[src/rtl/clk_div_ctrl_if.sv]
// Handshake and status bundle for the programmable clock divider.
interface clk_div_ctrl_if;
  logic       en;
  logic       cfg_valid;
  logic [7:0] cfg_half;
  logic       cfg_ready;
  logic       clk_out;
  logic       tick;
  logic       running;
  logic [7:0] cur_half;

  modport master (
    output en, cfg_valid, cfg_half,
    input  cfg_ready, clk_out, tick, running, cur_half
  );

  modport slave (
    input  en, cfg_valid, cfg_half,
    output cfg_ready, clk_out, tick, running, cur_half
  );
endinterface

[src/rtl/clk_div_ctrl.sv]
// Programmable 50%-duty clock divider with glitch-free code change and
// stop-at-period-boundary behaviour.
//
//   state | meaning
//   ------+-----------------------------------------------------------
//   IDLE  | stopped, clk_out held low, codes load cur_half directly
//   RUN   | dividing with cur_half, a new code may be accepted
//   PEND  | dividing, new code parked in pend_half until next 0->1 edge
module clk_div_ctrl #(
  parameter logic [7:0] DEFAULT_HALF = 8'd5
) (
  input logic          clk_12mhz,
  input logic          rst,
  clk_div_ctrl_if.slave bus
);

  typedef enum logic [1:0] {
    IDLE = 2'd0,
    RUN  = 2'd1,
    PEND = 2'd2
  } state_t;

  state_t     state_q, state_d;
  logic [7:0] cnt_q, cnt_d;
  logic       clk_q, clk_d;
  logic       tick_q, tick_d;
  logic [7:0] cur_q, cur_d;
  logic [7:0] pend_q, pend_d;

  logic cfg_ready;
  logic xfer;
  logic wrap;

  assign cfg_ready     = (state_q != PEND);
  assign xfer          = bus.cfg_valid && cfg_ready;
  assign wrap          = (cnt_q == cur_q);

  assign bus.cfg_ready = cfg_ready;
  assign bus.clk_out   = clk_q;
  assign bus.tick      = tick_q;
  assign bus.running   = (state_q != IDLE);
  assign bus.cur_half  = cur_q;

  // State and datapath registers; reset wins over every other input.
  always_ff @(posedge clk_12mhz) begin
    if (rst) begin
      state_q <= IDLE;
      cnt_q   <= 8'd0;
      clk_q   <= 1'b0;
      tick_q  <= 1'b0;
      cur_q   <= DEFAULT_HALF;
      pend_q  <= DEFAULT_HALF;
    end else begin
      state_q <= state_d;
      cnt_q   <= cnt_d;
      clk_q   <= clk_d;
      tick_q  <= tick_d;
      cur_q   <= cur_d;
      pend_q  <= pend_d;
    end
  end

  // Next-state, counter, divided-clock and code-update decisions.
  always_comb begin
    state_d = state_q;
    cnt_d   = cnt_q;
    clk_d   = clk_q;
    tick_d  = 1'b0;
    cur_d   = cur_q;
    pend_d  = pend_q;

    case (state_q)
      IDLE: begin
        cnt_d = 8'd0;
        clk_d = 1'b0;
        if (xfer) cur_d = bus.cfg_half;
        if (bus.en) begin
          state_d = RUN;
          clk_d   = 1'b1;
          tick_d  = 1'b1;
        end
      end

      RUN, PEND: begin
        // Only RUN can see a transfer; the code waits for the next period.
        if (xfer) begin
          pend_d  = bus.cfg_half;
          state_d = PEND;
        end
        if (!wrap) begin
          cnt_d = cnt_q + 8'd1;
        end else begin
          cnt_d = 8'd0;
          if (clk_q) begin
            clk_d = 1'b0;
          end else if (!bus.en) begin
            // End of a low phase with no run request: park instead of toggling.
            state_d = IDLE;
            clk_d   = 1'b0;
            if (state_q == PEND) cur_d = pend_q;
            else if (xfer)       cur_d = bus.cfg_half;
          end else begin
            clk_d  = 1'b1;
            tick_d = 1'b1;
            if (state_q == PEND) begin
              cur_d   = pend_q;
              state_d = RUN;
            end
          end
        end
      end

      default: begin
        state_d = IDLE;
        cnt_d   = 8'd0;
        clk_d   = 1'b0;
      end
    endcase
  end

endmodule

[src/flat_wrapper.sv]
// flat-port wrapper written by rule: the top's interface ports become plain ports
module clk_div_ctrl_flat 
#(
  parameter logic [7:0] DEFAULT_HALF = 8'd5
)
  (clk_12mhz, rst, bus_en, bus_cfg_valid, bus_cfg_half, bus_cfg_ready, bus_clk_out, bus_tick, bus_running, bus_cur_half);
  clk_div_ctrl_if bus_i ();
  input logic clk_12mhz;
  input logic rst;
  input wire logic [$bits(bus_i.en)-1:0] bus_en;
  input wire logic [$bits(bus_i.cfg_valid)-1:0] bus_cfg_valid;
  input wire logic [$bits(bus_i.cfg_half)-1:0] bus_cfg_half;
  output wire logic [$bits(bus_i.cfg_ready)-1:0] bus_cfg_ready;
  output wire logic [$bits(bus_i.clk_out)-1:0] bus_clk_out;
  output wire logic [$bits(bus_i.tick)-1:0] bus_tick;
  output wire logic [$bits(bus_i.running)-1:0] bus_running;
  output wire logic [$bits(bus_i.cur_half)-1:0] bus_cur_half;
  assign bus_i.en = bus_en;
  assign bus_i.cfg_valid = bus_cfg_valid;
  assign bus_i.cfg_half = bus_cfg_half;
  assign bus_cfg_ready = bus_i.cfg_ready;
  assign bus_clk_out = bus_i.clk_out;
  assign bus_tick = bus_i.tick;
  assign bus_running = bus_i.running;
  assign bus_cur_half = bus_i.cur_half;
  clk_div_ctrl #(.DEFAULT_HALF(DEFAULT_HALF)) u_core (.clk_12mhz(clk_12mhz), .rst(rst), .bus(bus_i));
endmodule
[config.mk]
export PLATFORM = asap7
export DESIGN_NAME = clk_div_ctrl_flat
export DESIGN_NICKNAME = d
export VERILOG_FILES = /design/src/rtl/clk_div_ctrl_if.sv /design/src/rtl/clk_div_ctrl.sv /design/src/flat_wrapper.sv
export SDC_FILE = /design/constraint.sdc
export NUM_CORES = 1
export LEC_CHECK = 0
export ABC_AREA = 0
export BUFFER_PORTS_ARGS = -buffer_cell BUFx2_ASAP7_75t_R
export CAP_MARGIN = 10
export CORE_MARGIN = 1
export CORE_UTILIZATION = 30
export CORNER = TC
export DETAILED_ROUTE_END_ITERATION = 7
export SLEW_MARGIN = 20
export SYNTH_ARGS = -nofsm -noshare
export SYNTH_HDL_FRONTEND = slang
export SYNTH_SLANG_ARGS = --single-unit
[constraint.sdc]
# times in ps, capacitances in fF
create_clock -name clk_12mhz -period 430 [get_ports clk_12mhz]
set_input_delay 43 -clock clk_12mhz [delete_from_list [all_inputs] [get_ports clk_12mhz]]
set_output_delay 43 -clock clk_12mhz [all_outputs]
set_load 0.5 [all_outputs]
[asap7_excerpts/config.mk]
# Some lines of asap7/config.mk
# A value set with ?= is a default, which the design's own settings replace.
export DONT_USE_CELLS          = *x1p*_ASAP7* *xp*_ASAP7*
export DONT_USE_CELLS          += SDF* ICG*
export MIN_ROUTING_LAYER       ?= M2
export MIN_CLK_ROUTING_LAYER   ?= M4
export MAX_ROUTING_LAYER       ?= M7
[asap7_excerpts/tech.lef]
# Some lines of asap7/lef/asap7_tech_1x_201209.lef
LAYER M2
  TYPE ROUTING ;
  DIRECTION HORIZONTAL ;
  WIDTH 0.018 ;
  PITCH 0.045 0.036 ;
END M2
LAYER M3
  TYPE ROUTING ;
  DIRECTION VERTICAL ;
  PITCH 0.036 ;
  WIDTH 0.018 ;
END M3
LAYER M4
  TYPE ROUTING ;
  DIRECTION HORIZONTAL ;
  PITCH 0.048 ;
  WIDTH 0.024 ;
END M4
LAYER M5
  TYPE ROUTING ;
  DIRECTION VERTICAL ;
  PITCH 0.048 ;
  WIDTH 0.024 ;
END M5
LAYER M6
  TYPE ROUTING ;
  DIRECTION HORIZONTAL ;
  PITCH 0.064 ;
  WIDTH 0.032 ;
END M6
LAYER M7
  TYPE ROUTING ;
  DIRECTION VERTICAL ;
  PITCH 0.064 ;
  WIDTH 0.032 ;
  TYPE ROUTING ;
  DIRECTION VERTICAL ;
END M7
# Some lines of asap7/lef/asap7sc7p5t_28_R_1x_220121a.lef
SITE asap7sc7p5t
  CLASS CORE ;
  SIZE 0.054 BY 0.270 ;
END asap7sc7p5t
[asap7_excerpts/setRC.tcl]
# Some lines of asap7/setRC.tcl
# kohm/um and fF/um, for estimates until the routed wires are extracted.
set_layer_rc -layer M2 -resistance 4.62311E-02 -capacitance 1.84542E-01
set_layer_rc -layer M3 -resistance 3.63251E-02 -capacitance 1.53955E-01
set_layer_rc -layer M4 -resistance 2.03083E-02 -capacitance 1.89434E-01
set_layer_rc -layer M5 -resistance 1.93005E-02 -capacitance 1.71593E-01
set_layer_rc -layer M6 -resistance 1.18619E-02 -capacitance 1.76146E-01
set_layer_rc -layer M7 -resistance 1.25311E-02 -capacitance 1.47030E-01
set_wire_rc -signal -resistance 3.23151E-02 -capacitance 1.73323E-01
set_wire_rc -clock -resistance 5.13971E-02 -capacitance 1.44549E-01
[asap7_excerpts/cells.lib]
/* Parts of the Liberty data used for synthesis and timing (excerpt, values as in the source).
   Cells: for some kinds of gate, the type with the most total area after synthesis of run 1. It
   also covers part of the worst setup path after layout of run 1. Some of that path's arcs have
   their delay table, with only the index points near the path's slews and loads. The other tables
   are samples, cut to their first index points. All files have the units and conditions of the
   first. Other cells, attributes and tables are omitted. */
/* asap7/lib/NLDM/asap7sc7p5t_INVBUF_RVT_TT_nldm_220122.lib.gz */
library (asap7sc7p5t_INVBUF_RVT_TT_nldm_211120) {
  delay_model : table_lookup;
  capacitive_load_unit (1,ff);
  leakage_power_unit : "1pW";
  time_unit : "1ps";
  voltage_unit : "1V";
  input_threshold_pct_fall : 50;
  input_threshold_pct_rise : 50;
  nom_temperature : 25;
  nom_voltage : 0.7;
  output_threshold_pct_fall : 50;
  output_threshold_pct_rise : 50;
  slew_lower_threshold_pct_fall : 10;
  slew_lower_threshold_pct_rise : 10;
  slew_upper_threshold_pct_fall : 90;
  slew_upper_threshold_pct_rise : 90;
  operating_conditions (PVT_0P7V_25C) {
    process : 1;
    temperature : 25;
    voltage : 0.7;
  }
  lu_table_template (delay_template_7x7_x1) {
    variable_1 : input_net_transition;
    variable_2 : total_output_net_capacitance;
  }
  cell (BUFx2_ASAP7_75t_R) {
    area : 0.0729;
    pin (Y) {
      direction : output;
      function : "A";
      timing () {
        related_pin : "A";
        timing_sense : positive_unate;
        timing_type : combinational;
        cell_fall (delay_template_7x7_x1) {
          index_1 ("20, 40, 80");
          index_2 ("1.44, 2.88");
          values ( \
            "23.8343, 26.8191", \
            "30.2713, 33.4216", \
            "39.1506, 42.5447" \
          );
        }
      }
    }
    pin (A) {
      direction : input;
      capacitance : 0.534279;
    }
  }
  cell (INVx1_ASAP7_75t_R) {
    area : 0.04374;
    pin (Y) {
      direction : output;
      function : "!A";
      timing () {
        related_pin : "A";
        timing_sense : negative_unate;
        timing_type : combinational;
        cell_rise (delay_template_7x7_x1) {
          index_1 ("20, 40, 80, 160");
          index_2 ("1.44, 2.88, 5.76");
          values ( \
            "15.2686, 21.1646, 32.4575", \
            "20.6986, 28.2361, 39.9619", \
            "28.1233, 38.7407, 54.3196", \
            "38.3047, 53.061, 74.7708" \
          );
        }
      }
    }
    pin (A) {
      direction : input;
      capacitance : 0.619928;
    }
  }
  cell (INVx2_ASAP7_75t_R) {
    area : 0.05832;
    pin (Y) {
      direction : output;
      function : "!A";
      timing () {
        related_pin : "A";
        timing_sense : negative_unate;
        timing_type : combinational;
        cell_fall (delay_template_7x7_x1) {
          index_1 ("20, 40, 80, 160");
          index_2 ("2.88, 5.76, 11.52, 23.04");
          values ( \
            "12.9774, 18.1067, 27.4291, 46.1422", \
            "17.2747, 24.2315, 34.7631, 53.3924", \
            "22.9061, 32.6405, 46.77, 67.9027", \
            "30.1373, 43.4081, 62.7872, 91.71" \
          );
        }
      }
    }
    pin (A) {
      direction : input;
      capacitance : 1.19281;
    }
  }
}
/* asap7/lib/NLDM/asap7sc7p5t_OA_RVT_TT_nldm_211120.lib.gz */
library (asap7sc7p5t_OA_RVT_TT_nldm_211120) {
  cell (OA21x2_ASAP7_75t_R) {
    area : 0.10206;
    leakage_power () {
      value : 177.822;
    }
    pin (Y) {
      direction : output;
      function : "(A1 * B) + (A2 * B)";
    }
    pin (A1) {
      direction : input;
      capacitance : 0.554684;
    }
    pin (A2) {
      direction : input;
      capacitance : 0.584891;
    }
    pin (B) {
      direction : input;
      capacitance : 0.572654;
    }
  }
}
/* asap7/lib/NLDM/asap7sc7p5t_SEQ_RVT_TT_nldm_220123.lib */
library (asap7sc7p5t_SEQ_RVT_TT_nldm_220123) {
  lu_table_template (delay_template_7x7) {
    variable_1 : input_net_transition;
    variable_2 : total_output_net_capacitance;
  }
  power_lut_template (passive_power_template_7x1) {
    variable_1 : input_transition_time;
  }
  cell (DFFHQNx1_ASAP7_75t_R) {
    area : 0.2916;
    leakage_power () {
      value : 229.737;
    }
    pin (QN) {
      direction : output;
      function : "IQN";
      timing () {
        related_pin : "CLK";
        timing_sense : non_unate;
        timing_type : rising_edge;
        cell_fall (delay_template_7x7) {
          index_1 ("20, 40, 80");
          index_2 ("5.76, 11.52, 23.04");
          values ( \
            "76.3841, 97.0178, 135.181", \
            "82.014, 102.663, 140.816", \
            "89.7627, 110.403, 148.556" \
          );
        }
      }
    }
    pin (CLK) {
      direction : input;
      capacitance : 0.474736;
      internal_power () {
        when : "(!D * !QN)";
        fall_power (passive_power_template_7x1) {
          index_1 ("5, 10");
          values ( \
            "0.573837, 0.570405" \
          );
        }
      }
    }
    pin (D) {
      direction : input;
      capacitance : 0.558822;
    }
    ff (IQN,IQNN) {
      clocked_on : "CLK";
      next_state : "!D";
    }
  }
}
/* asap7/lib/NLDM/asap7sc7p5t_SIMPLE_RVT_TT_nldm_211120.lib.gz */
library (asap7sc7p5t_SIMPLE_RVT_TT_nldm_211120) {
  lu_table_template (delay_template_7x7_x1) {
    variable_1 : input_net_transition;
    variable_2 : total_output_net_capacitance;
  }
  power_lut_template (power_template_7x7_x1) {
    variable_1 : input_transition_time;
    variable_2 : total_output_net_capacitance;
  }
  cell (AND2x2_ASAP7_75t_R) {
    area : 0.08748;
    pin (Y) {
      direction : output;
      function : "(A * B)";
      timing () {
        related_pin : "B";
        timing_sense : positive_unate;
        timing_type : combinational;
        cell_rise (delay_template_7x7_x1) {
          index_1 ("20, 40");
          index_2 ("5.76, 11.52");
          values ( \
            "33.958, 45.7099", \
            "39.2134, 50.9233" \
          );
        }
      }
    }
    pin (A) {
      direction : input;
      capacitance : 0.483326;
    }
    pin (B) {
      direction : input;
      capacitance : 0.526322;
    }
  }
  cell (NAND2x1_ASAP7_75t_R) {
    area : 0.08748;
    leakage_power () {
      value : 91.2355;
    }
    pin (Y) {
      direction : output;
      function : "(!A) + (!B)";
      internal_power () {
        related_pin : "B";
        rise_power (power_template_7x7_x1) {
          index_1 ("5, 10");
          index_2 ("0.72, 1.44, 2.88");
          values ( \
            "0.193895, 0.201608, 0.207855", \
            "0.186267, 0.19231, 0.1993" \
          );
        }
      }
    }
    pin (A) {
      direction : input;
      capacitance : 0.990183;
    }
    pin (B) {
      direction : input;
      capacitance : 0.990331;
    }
  }
  cell (OR2x2_ASAP7_75t_R) {
    area : 0.08748;
    leakage_power () {
      value : 150.186;
    }
    pin (Y) {
      direction : output;
      function : "(A) + (B)";
    }
    pin (A) {
      direction : input;
      capacitance : 0.506717;
    }
    pin (B) {
      direction : input;
      capacitance : 0.520764;
    }
  }
  cell (XNOR2x2_ASAP7_75t_R) {
    area : 0.16038;
    leakage_power () {
      value : 236.537;
    }
    pin (Y) {
      direction : output;
      function : "(A * B) + (!A * !B)";
    }
    pin (A) {
      direction : input;
      capacitance : 0.972655;
    }
    pin (B) {
      direction : input;
      capacitance : 0.940348;
    }
  }
}
### Yosys cells after proc, flatten, opt, wreduce, memory -nomap -nowiden

Cells that the tools add are included.

| operators by class | value |
|---|---|
| $add $sub $neg | 1 |
| eq/ne operators | 8 |
| multiplexer cells | 20 |
| bitwise operators | 1 |
| reductions and logical operators | 8 |

Operators by type and width:

| kind | number |
|---|---|
| $mux 8 | 6 |
| $pmux 8 s2 | 1 |
| $mux 2 | 6 |
| $add 8x1->8 const B | 1 |
| $eq 8x8->1 | 1 |
| $ne 2x2->1 const B | 3 |
| $mux 1 | 4 |
| $pmux 1 s2 | 2 |
| $pmux 2 s2 | 1 |
| $reduce_and 4->1 | 1 |
| $reduce_bool 2->1 | 2 |
| $ne 3x2->1 const B | 1 |
| $reduce_or 3->1 | 1 |
| $eq 2x1->1 const B | 1 |
| $eq 2x2->1 const B | 1 |
| $logic_not 2->1 | 1 |
| $ne 2x1->1 const B | 1 |
| $reduce_and 2->1 | 1 |
| $reduce_or 2->1 | 1 |
| $logic_and 1x1->1 | 1 |
| $not 1->1 | 1 |

| storage, ports and cells | value |
|---|---|
| flip-flop bits (word level) | 28 |
| bits of input ports | 12 |
| output and inout bits | 12 |
| word-level logic and storage cells | 44 |

### Depth between registers and ports, before layout

Gate-level depths: netlist of run 1.

| logic depth | value |
|---|---|
| depth after elaboration | 8 |
| depth in mapped cells | 7 |
| mapped depth without buffers | 6 |

### Worst setup path after synthesis of run 1

OpenSTA, ideal clock, no wires.

| timing | value |
|---|---|
| path type | register -> register |
| from | reg u_core.cnt_q[0] |
| to | reg u_core.cur_q[1] (netlist: u_core.bus.cur_half[1]) |
| library setup time | 20.1 ps |
| data arrival time | 235.6 ps |
| data required time | 409.9 ps |
| path slack | 174.3 ps |
| cell stages (with the launch flop) | 7 |
| path buffers | 1 |
| clock period less this slack | 255.7 ps |
| cell sequence | DFFHQNx1 -> XNOR2x1 -> AND4x1 -> AOI21x1 -> BUFx6f -> OR5x1 -> OAI21x1 |

| between the ends | value |
|---|---|
| word-level cells in the longest chain between the ends | 3 |

RTL lines:

| what | RTL line | text |
|---|---|---|
| start: declaration | clk_div_ctrl.sv:24 | `logic [7:0] cnt_q, cnt_d;` |
| start signal: assignment | clk_div_ctrl.sv:55 | `cnt_q <= cnt_d;` |
| $eq 8x8->1 | clk_div_ctrl.sv:36 | `assign wrap = (cnt_q == cur_q);` |
| $ne 2x1->1 (no source line) | - |  |
| $reduce_and 4->1 (no source line) | - |  |
| end signal: assignment | clk_div_ctrl.sv:58 | `cur_q <= cur_d;` |
| end: declaration | clk_div_ctrl.sv:27 | `logic [7:0] cur_q, cur_d;` |

No other way between the ends.
A chain may end at the register's enable or synchronous reset.

### Worst setup path in the final report of run 1

| timing | value |
|---|---|
| from | reg u_core.state_q[1] |
| to | out bus_cfg_ready |

| between the ends | value |
|---|---|
| word-level cells in the longest chain between the ends | 1 |

RTL lines:

| what | RTL line | text |
|---|---|---|
| start: declaration | clk_div_ctrl.sv:23 | `state_t state_q, state_d;` |
| start signal: assignment | clk_div_ctrl.sv:54 | `state_q <= state_d;` |
| $ne 2x2->1 | clk_div_ctrl.sv:34 | `assign cfg_ready = (state_q != PEND);` |
| end: declaration | flat_wrapper.sv:13 | `output wire logic [$bits(bus_i.cfg_ready)-1:0] bus_cfg_ready;` |

No other way between the ends.

### Use of the excerpt's cells after synthesis of run 1

Cells by type:

| library cell | number | area of all instances (um2) |
|---|---|---|
| DFFHQNx1 | 28 | 8.165 |
| NAND2x1 | 22 | 1.925 |
| OR2x2 | 16 | 1.400 |
| OA21x2 | 12 | 1.225 |
| XNOR2x2 | 6 | 0.962 |
| AND2x2 | 8 | 0.700 |
| INVx1 | 16 | 0.700 |
| BUFx2 | 5 | 0.364 |
| INVx2 | 1 | 0.058 |
| types not in the excerpt (17) | 68 | 7.640 |
| total | 182 | 23.138 |

### Slew, load and delay along the final worst setup path of run 1

With extracted wires. A load is pins plus wire; the timer also models wire resistance, so a delay can differ from the table's value at that load.

| start of the path | value |
|---|---|
| path type | register -> output |
| clock arrival at the launching flip-flop | 53.2 ps |

Arcs:

| library cell | arc | transitions | input wire delay (ps) | input transition (ps) | output load (fF) | arc delay (ps) |
|---|---|---|---|---|---|---|
| DFFHQNx1 | CLK -> QN | rise -> fall | 0.0 | 51.8 | 7.13 | 88.9 |
| INVx1 | A -> Y | fall -> rise | 0.7 | 64.3 | 1.81 | 27.5 |
| AND2x2 | B -> Y | rise -> rise | 0.2 | 32.5 | 8.78 | 42.6 |
| INVx2 | A -> Y | rise -> fall | 0.9 | 46.4 | 7.43 | 28.2 |
| BUFx2 | A -> Y | fall -> fall | 0.2 | 36.3 | 0.71 | 27.5 |

| end of the path | value |
|---|---|
| data arrival time | 270.1 ps |
| data required time | 387.0 ps |
| path slack | 116.9 ps |

==> results of run 1 <==
[per-layer routing]
| metal | GRT usage, % | vias to the layer above | routed length (µm) |
|---|---|---|---|
| M1 | - | 659 | - |
| M2 | 12.1 | 907 | 200 |
| M3 | 7.97 | 74 | 190 |
| M4 | 2.10 | 11 | 34 |
| M5 | 1.19 | 0 | 12 |
| M6 | 0 | 0 | 0 |
| M7 | 0 | - | 0 |
[final timing paths]
kind	endpoint	slack, ps
setup / recovery	bus_cfg_ready	117
hold / removal	u_core.pend_q[6]$_SDFFE_PP0P_	13
setup reg to reg	u_core.bus.cur_half[4]$_SDFFE_PP0P_	134
hold reg to reg	u_core.pend_q[2]$_SDFFE_PP1P_	71
[cell usage after synthesis]
master	instances	area, µm²
DFFHQNx1	28	8.16
NAND2x1	22	1.92
INVx1	16	0.700
OR2x2	16	1.40
OA21x2	12	1.22
OA211x2	10	1.17
AND4x1	9	0.919
AND2x2	8	0.700
AND3x1	8	0.700
AO21x1	6	0.525
OAI21x1	6	0.700
XNOR2x2	6	0.962
BUFx2	5	0.365
OR5x1	5	0.583
AOI21x1	4	0.467
OR3x1	4	0.350
XNOR2x1	3	0.525
AO32x1	2	0.233
AOI211x1	2	0.350
BUFx3	2	0.175
BUFx6f	2	0.292
XOR2x2	2	0.321
AO221x1	1	0.146
INVx2	1	0.0583
NOR2x1	1	0.0875
OR4x1	1	0.102
[sequential cells by signal, indices dropped and copies added, names as in the netlist]
register and flops:
u_core.bus.clk_out 1, u_core.state_q 2, u_core.cnt_q 8, u_core.pend_q 8, u_core.bus.tick 1, u_core.bus.cur_half 8
[logic make-up after synthesis]
group,Yosys count,synth area share [%]
simple gates,74,29.2
compound gates,43,20.8
flops,28,35.3
buf+inv,26,6.87
xor+xnor,11,7.81
[placed cells by master (no fill, tap or decap), types with 4 or more instances in the layout]
master	count
AND2x2	8
OR3x1	4
AND4x1	9
XNOR2x2	6
AO21x1	6
OR2x2	16
NAND2x1	22
OA21x2	12
AOI21x1	4
DFFHQNx1	28
AND3x1	8
OR5x1	5
OA211x2	10
BUFx2	26
OAI21x1	6
INVx1	16
[final cells by class]
class | instances | area [µm²] | share of cell area (%)
Clock buffer | 3 | 0.219 | 0.837
Inverter | 17 | 0.758 | 2.90
Clock inverter | 1 | 0.0729 | 0.279
Sequential cell | 28 | 8.16 | 31.2
Multi-Input combinational cell | 128 | 13.4 | 51.2
Tap cell | 64 | 1.87 | 7.14
Timing Repair Buffer | 23 | 1.68 | 6.41
[power by group through the flow]
stage               clock network (µW)  logic [µW]  registers [µW]
detailed placement                   0        45.5            95.6
floorplan                            0        38.6            93.4
finish                            32.9        45.3            92.0
CTS                               33.5        45.6            92.0
global placement                     0        45.3            95.5
global route                      35.2        47.6            92.6
[stage by stage]
step           instance area (µm²)  setup slack, ps
6_report                      26.1              117
5_1_grt                       26.1              106
4_1_cts                       26.1              117
3_5_place_dp                  25.9              140
3_3_place_gp                  25.9              146
2_1_floorplan                 23.1              174
==> metrics.md, run 1 <==
| Metric | Value |
|---|---|
| Outcome | completed |
| Leakage | 0.0226 µW |
| Iter 0 DRT Violations | 41 |
| Slew margin rel. | 54.0% |
| CP top delay family | flip-flops |
| Post-route DRC violation count | 0 |
| CTS tree | built |
| Cell count along the critical path | 4 |
| GP Congestion | 0.528 |
| Fin. Hold Viols | 0 |
| Switching share of total power | 30.9% |
| Worst Skew | 6.28 ps |
| Max Cap Viol | 0 |
| H-tree Lvls | 1 |
| Worst Reg-to-Reg Cells | 4 |
| Synth unique cells | 26 |
| Req. time, crit path | 387 ps |
| Seq pwr share | 54.0% |
| WL/cell | 1.66 µm |
| Setup crit end kind | primary output |
| Core ar. | 75.6 µm² |
| Diodes inserted | 0 |
| Die W | 10.8 µm |
| Internal power | 118 µW |
| Inserted Clock Buffers | 3 |
| Gr ovfl total | 0 |
| Total Routing Usage GR | 4.74% |
| Worst Tran Pin Value | 147 ps |
| Final nets | 213 |
| Vias in the first global route | 1452 |
| Root Driver | BUFx2 |
| Final Util | 34.6% |
| Final HPWL DP | 321 µm |
| Fraction of layout cells with a size suffix above 1 | 41.0% |
| Setup bufs post-CTS | 0 |
| Worst hold slack | 12.8 ps |
| DP Cell Count | 260 |
| Clock-pin slew on the worst setup and hold paths | 52 ps |
| Startpoint Class | register |
| Mapped Nets | 194 |
| FP Rows | 32 |
| Non-Filler Instances | 264 |
| Endpoints failing setup | 0 |
| Routed WL | 438 µm |
| Routed Antenna Nets | 0 |
| RR Startpoint | u_core.state_q[0]$_SDFFE_PP0P_ |
| Critical path type | reg2out |
| Sw Pwr | 52.7 µW |
| VDD IR max | 1.71 mV |
| CTS Buffer Depth | 2 |
| Largest net degree at the start of global routing | 18 |
| Critical path peak fanout | 11 |
| Die area | 116 µm² |
| Fmax | 3190 MHz |
| IO Port Bufs | 23 |
| Slew Limit Fails | 0 |
| Sequential area share after synthesis | 35.3% |
| Sink Count | 28 |
| # IOs | 24 |
| Hold WC Path Type | in2reg |
| Critical path startpoint | u_core.state_q[1]$_SDFFE_PP0P_ |
| Period utilization | 72.8% |
| Worst hold stages | 2 |
| Cell Chain, Critical Path | INVx1 -> AND2x2 -> INVx2 -> BUFx2 |
| CP Buf/Inv Count | 3 |
| Via density | 6.25 |
| Post-CTS sizing | 0 |
| RSZ-0062 raised after global routing | false |
| Clock Latency Late Sink | 54 ps |
| Mapped Avg Cell Area | 0.127 µm² |
| Initial Util | 30.6% |
| Hold path start | bus_cfg_half[6] |
| Cells after synthesis | 182 |
| Worst EP arrival | 270 ps |
| Die Ht | 10.8 µm |
| PD cells | 6510 nW/µm² |
| Area grow syn2layout | 13.0% |
| Total Power | 170 µW |
| Yosys warns | 1 |
| Seq cells post-synth | 28 |
| Final TNS setup | 0 ps |
| Clock share of power | 19.4% |
| Via Count | 1651 |
| Tmin final | 313 ps |
| Share of power burned in combinational logic | 26.6% |
| Hold Buf Count CTS | 0 |
| Global-route wire length before repair | 695 µm |
| Pre-antenna DRT Iters | 2 |
| Post-Syn Area | 23.1 µm² |
| Critical Path Slowest Stage Cell | DFFHQNx1 |
| Filler cells | 383 |
| Crit-path max cell delay | 89 ps |
(Power assumes the default switching activity.)
==> run 2, diff against run 1 <==
Clock period 430 ps to 260 ps, I/O delays scaled along.
==> metrics.md, run 2 (synthesis results as in run 1) <==
| Metric | Value |
|---|---|
| Fin. Hold Viols | 0 |
| Critical Path Slowest Stage Cell | DFFHQNx1 |
| H-tree Lvls | 1 |
| Routed Antenna Nets | 0 |
| CTS Buffer Depth | 2 |
| Period utilization | 97.0% |
| Inserted Clock Buffers | 3 |
| Filler cells | 407 |
| Final nets | 245 |
| Die area | 116 µm² |
| Sink Count | 28 |
| Cell Chain, Critical Path | XNOR2x2 -> AND4x1 -> AOI21x1 -> BUFx3 -> OA211x2 -> AO21x1 |
| Most frequent cells in the layout | BUFx2, DFFHQNx1, NAND2x1, BUFx3 |
| Root Driver | BUFx2 |
| Total Routing Usage GR | 4.92% |
| Die W | 10.8 µm |
| Diodes inserted | 0 |
| Via density | 5.79 |
| Via Count | 1714 |
| Fmax | 3960 MHz |
| GP Congestion | 0.518 |
| Commonest non-fill, non-tap cell in the layout | BUFx2 |
| Critical path type | reg2reg |
| Routed WL | 452 µm |
| R2R Setup Slk | 8 ps |
| Post-route DRC violation count | 0 |
| Vias in the first global route | 1602 |
| Endpoints failing setup | 0 |
| Final HPWL DP | 344 µm |
| Global-route wire length before repair | 721 µm |
| VDD IR max | 2.26 mV |
| FF+latch area | 8.16 µm² |
| CTS tree | built |
| PD cells | 10400 nW/µm² |
| Slew margin rel. | 70.5% |
| Clock-pin slew on the worst setup and hold paths | 48 ps |
| Slew Limit Fails | 0 |
| Worst EP arrival | 308 ps |
| Setup crit end kind | register |
| Area grow syn2layout | 26.2% |
| Wire length on M3 | 200 µm |
| WL/cell | 1.53 µm |
| Non-Filler Instances | 296 |
| Top Layer Used | M5 |
| Tmin final | 252 ps |
| Final TNS setup | 0 ps |
| M4 wire len | 30 µm |
| Worst Tran Pin Value | 94.3 ps |
| Leakage | 0.0280 µW |
| Wl on M2 | 209 µm |
| FP Rows | 32 |
| Crit-path max cell delay | 69 ps |
| Hold WC Path Type | in2reg |
| IO Port Bufs | 23 |
| Largest net degree at the start of global routing | 18 |
| Footprint of the multi-input gates | 13.6 µm² |
| DP Cell Count | 283 |
| Critical path peak fanout | 5 |
| Initial Util | 30.6% |
| Die Ht | 10.8 µm |
| Max Cap Viol | 0 |
| RSZ-0062 raised after global routing | false |
| Fraction of layout cells with a size suffix above 1 | 49.1% |
| Gr ovfl total | 0 |
| Outcome | completed |
| Core ar. | 75.6 µm² |
| # IOs | 24 |
| Startpoint Class | register |
| Worst Skew | 4.77 ps |
| Req. time, crit path | 316 ps |
| Iter 0 DRT Violations | 44 |
| Pre-antenna DRT Iters | 2 |
| Clock Latency Late Sink | 53 ps |
-- run 2: changes by cell type in the layout (fill, tap and decap cells not counted) --
| cell | before | now |
|---|---|---|
| BUFx3 | 0 | 22 |
| AND2x4 | 0 | 1 |
| INVx2 | 1 | 0 |
| AND3x1 | 8 | 7 |
| AOI21x1 | 4 | 5 |
| BUFx4f | 0 | 1 |
| BUFx2 | 26 | 32 |
| AND3x2 | 0 | 1 |
| BUFx6f | 0 | 3 |
| AND2x2 | 8 | 7 |
-- run 2: metrics by stage --
stage / total power, µW / util (%) / area, µm² / setup slack [ps] / hold slack, ps
after floorplan: 218 / - / 23.1 / 4.32 / 39.2
after global placement: 247 / 37.1 / 28.0 / 10.7 / 64.2
after detailed placement: 248 / 37.1 / 28.0 / 8.18 / 64.4
after CTS: 302 / 38.1 / 28.8 / 1.39 / 8.96
after global routing: 313 / 38.6 / 29.2 / 0.558 / 7.64
final: 302 / 38.6 / 29.2 / 7.73 / 10.2
-- run 2: what timing repair did --
item / 4_1_cts / 5_1_grt
gates resized for setup: 0 / 3
setup endpoints to repair: 0 / 6
hold buffers: 6 / 0
endpoints found under the hold margin: 6 / 0
setup buffers: 0 / 2
-- run 2: worst paths after layout --
kind / to / startpoint / cells past startpoint
setup / recovery: u_core.bus.cur_half[5]$_SDFFE_PP0P_ / u_core.cnt_q[5]$_SDFF_PP0_ / 6
hold / removal: u_core.pend_q[2]$_SDFFE_PP1P_ / bus_cfg_half[2] / 3
setup reg to reg: u_core.bus.cur_half[5]$_SDFFE_PP0P_ / u_core.cnt_q[5]$_SDFF_PP0_ / 6
hold reg to reg: u_core.pend_q[2]$_SDFFE_PP1P_ / u_core.pend_q[2]$_SDFFE_PP1P_ / 2
-- run 2: report_power, final --
part	switching (µW)	internal, µW
Sequential	7.60	140
Combinational	43.0	54.1
Clock	38.8	19.0
Total	89.4	213
-- run 2: final cells by class --
type / instances / area share, %
Clock buffer: 4 / 1.15
Inverter: 17 / 2.65
Multi-Input combinational cell: 129 / 46.5
Sequential cell: 28 / 28.0
Tap cell: 64 / 6.39
Timing Repair Buffer: 54 / 15.3
-- run 2: critical path, delay by kind of cell, from the launching register on --
| family | cells | cell delay [ps] |
|---|---|---|
| xor gates and xnor gates | 1 | 34 |
| and+or+nand+nor | 1 | 41 |
| AOI/OAI and AO/OA | 3 | 82 |
| buffers and inverters | 1 | 29 |
| DFF | 1 | 69 |
-- run 2: per-layer routing --
metal	vias up	global-route usage [%]
M3	58	8.82
M1	724	-
M2	918	12.1
M4	14	1.60
M5	0	1.56
M7	-	0
M6	0	0
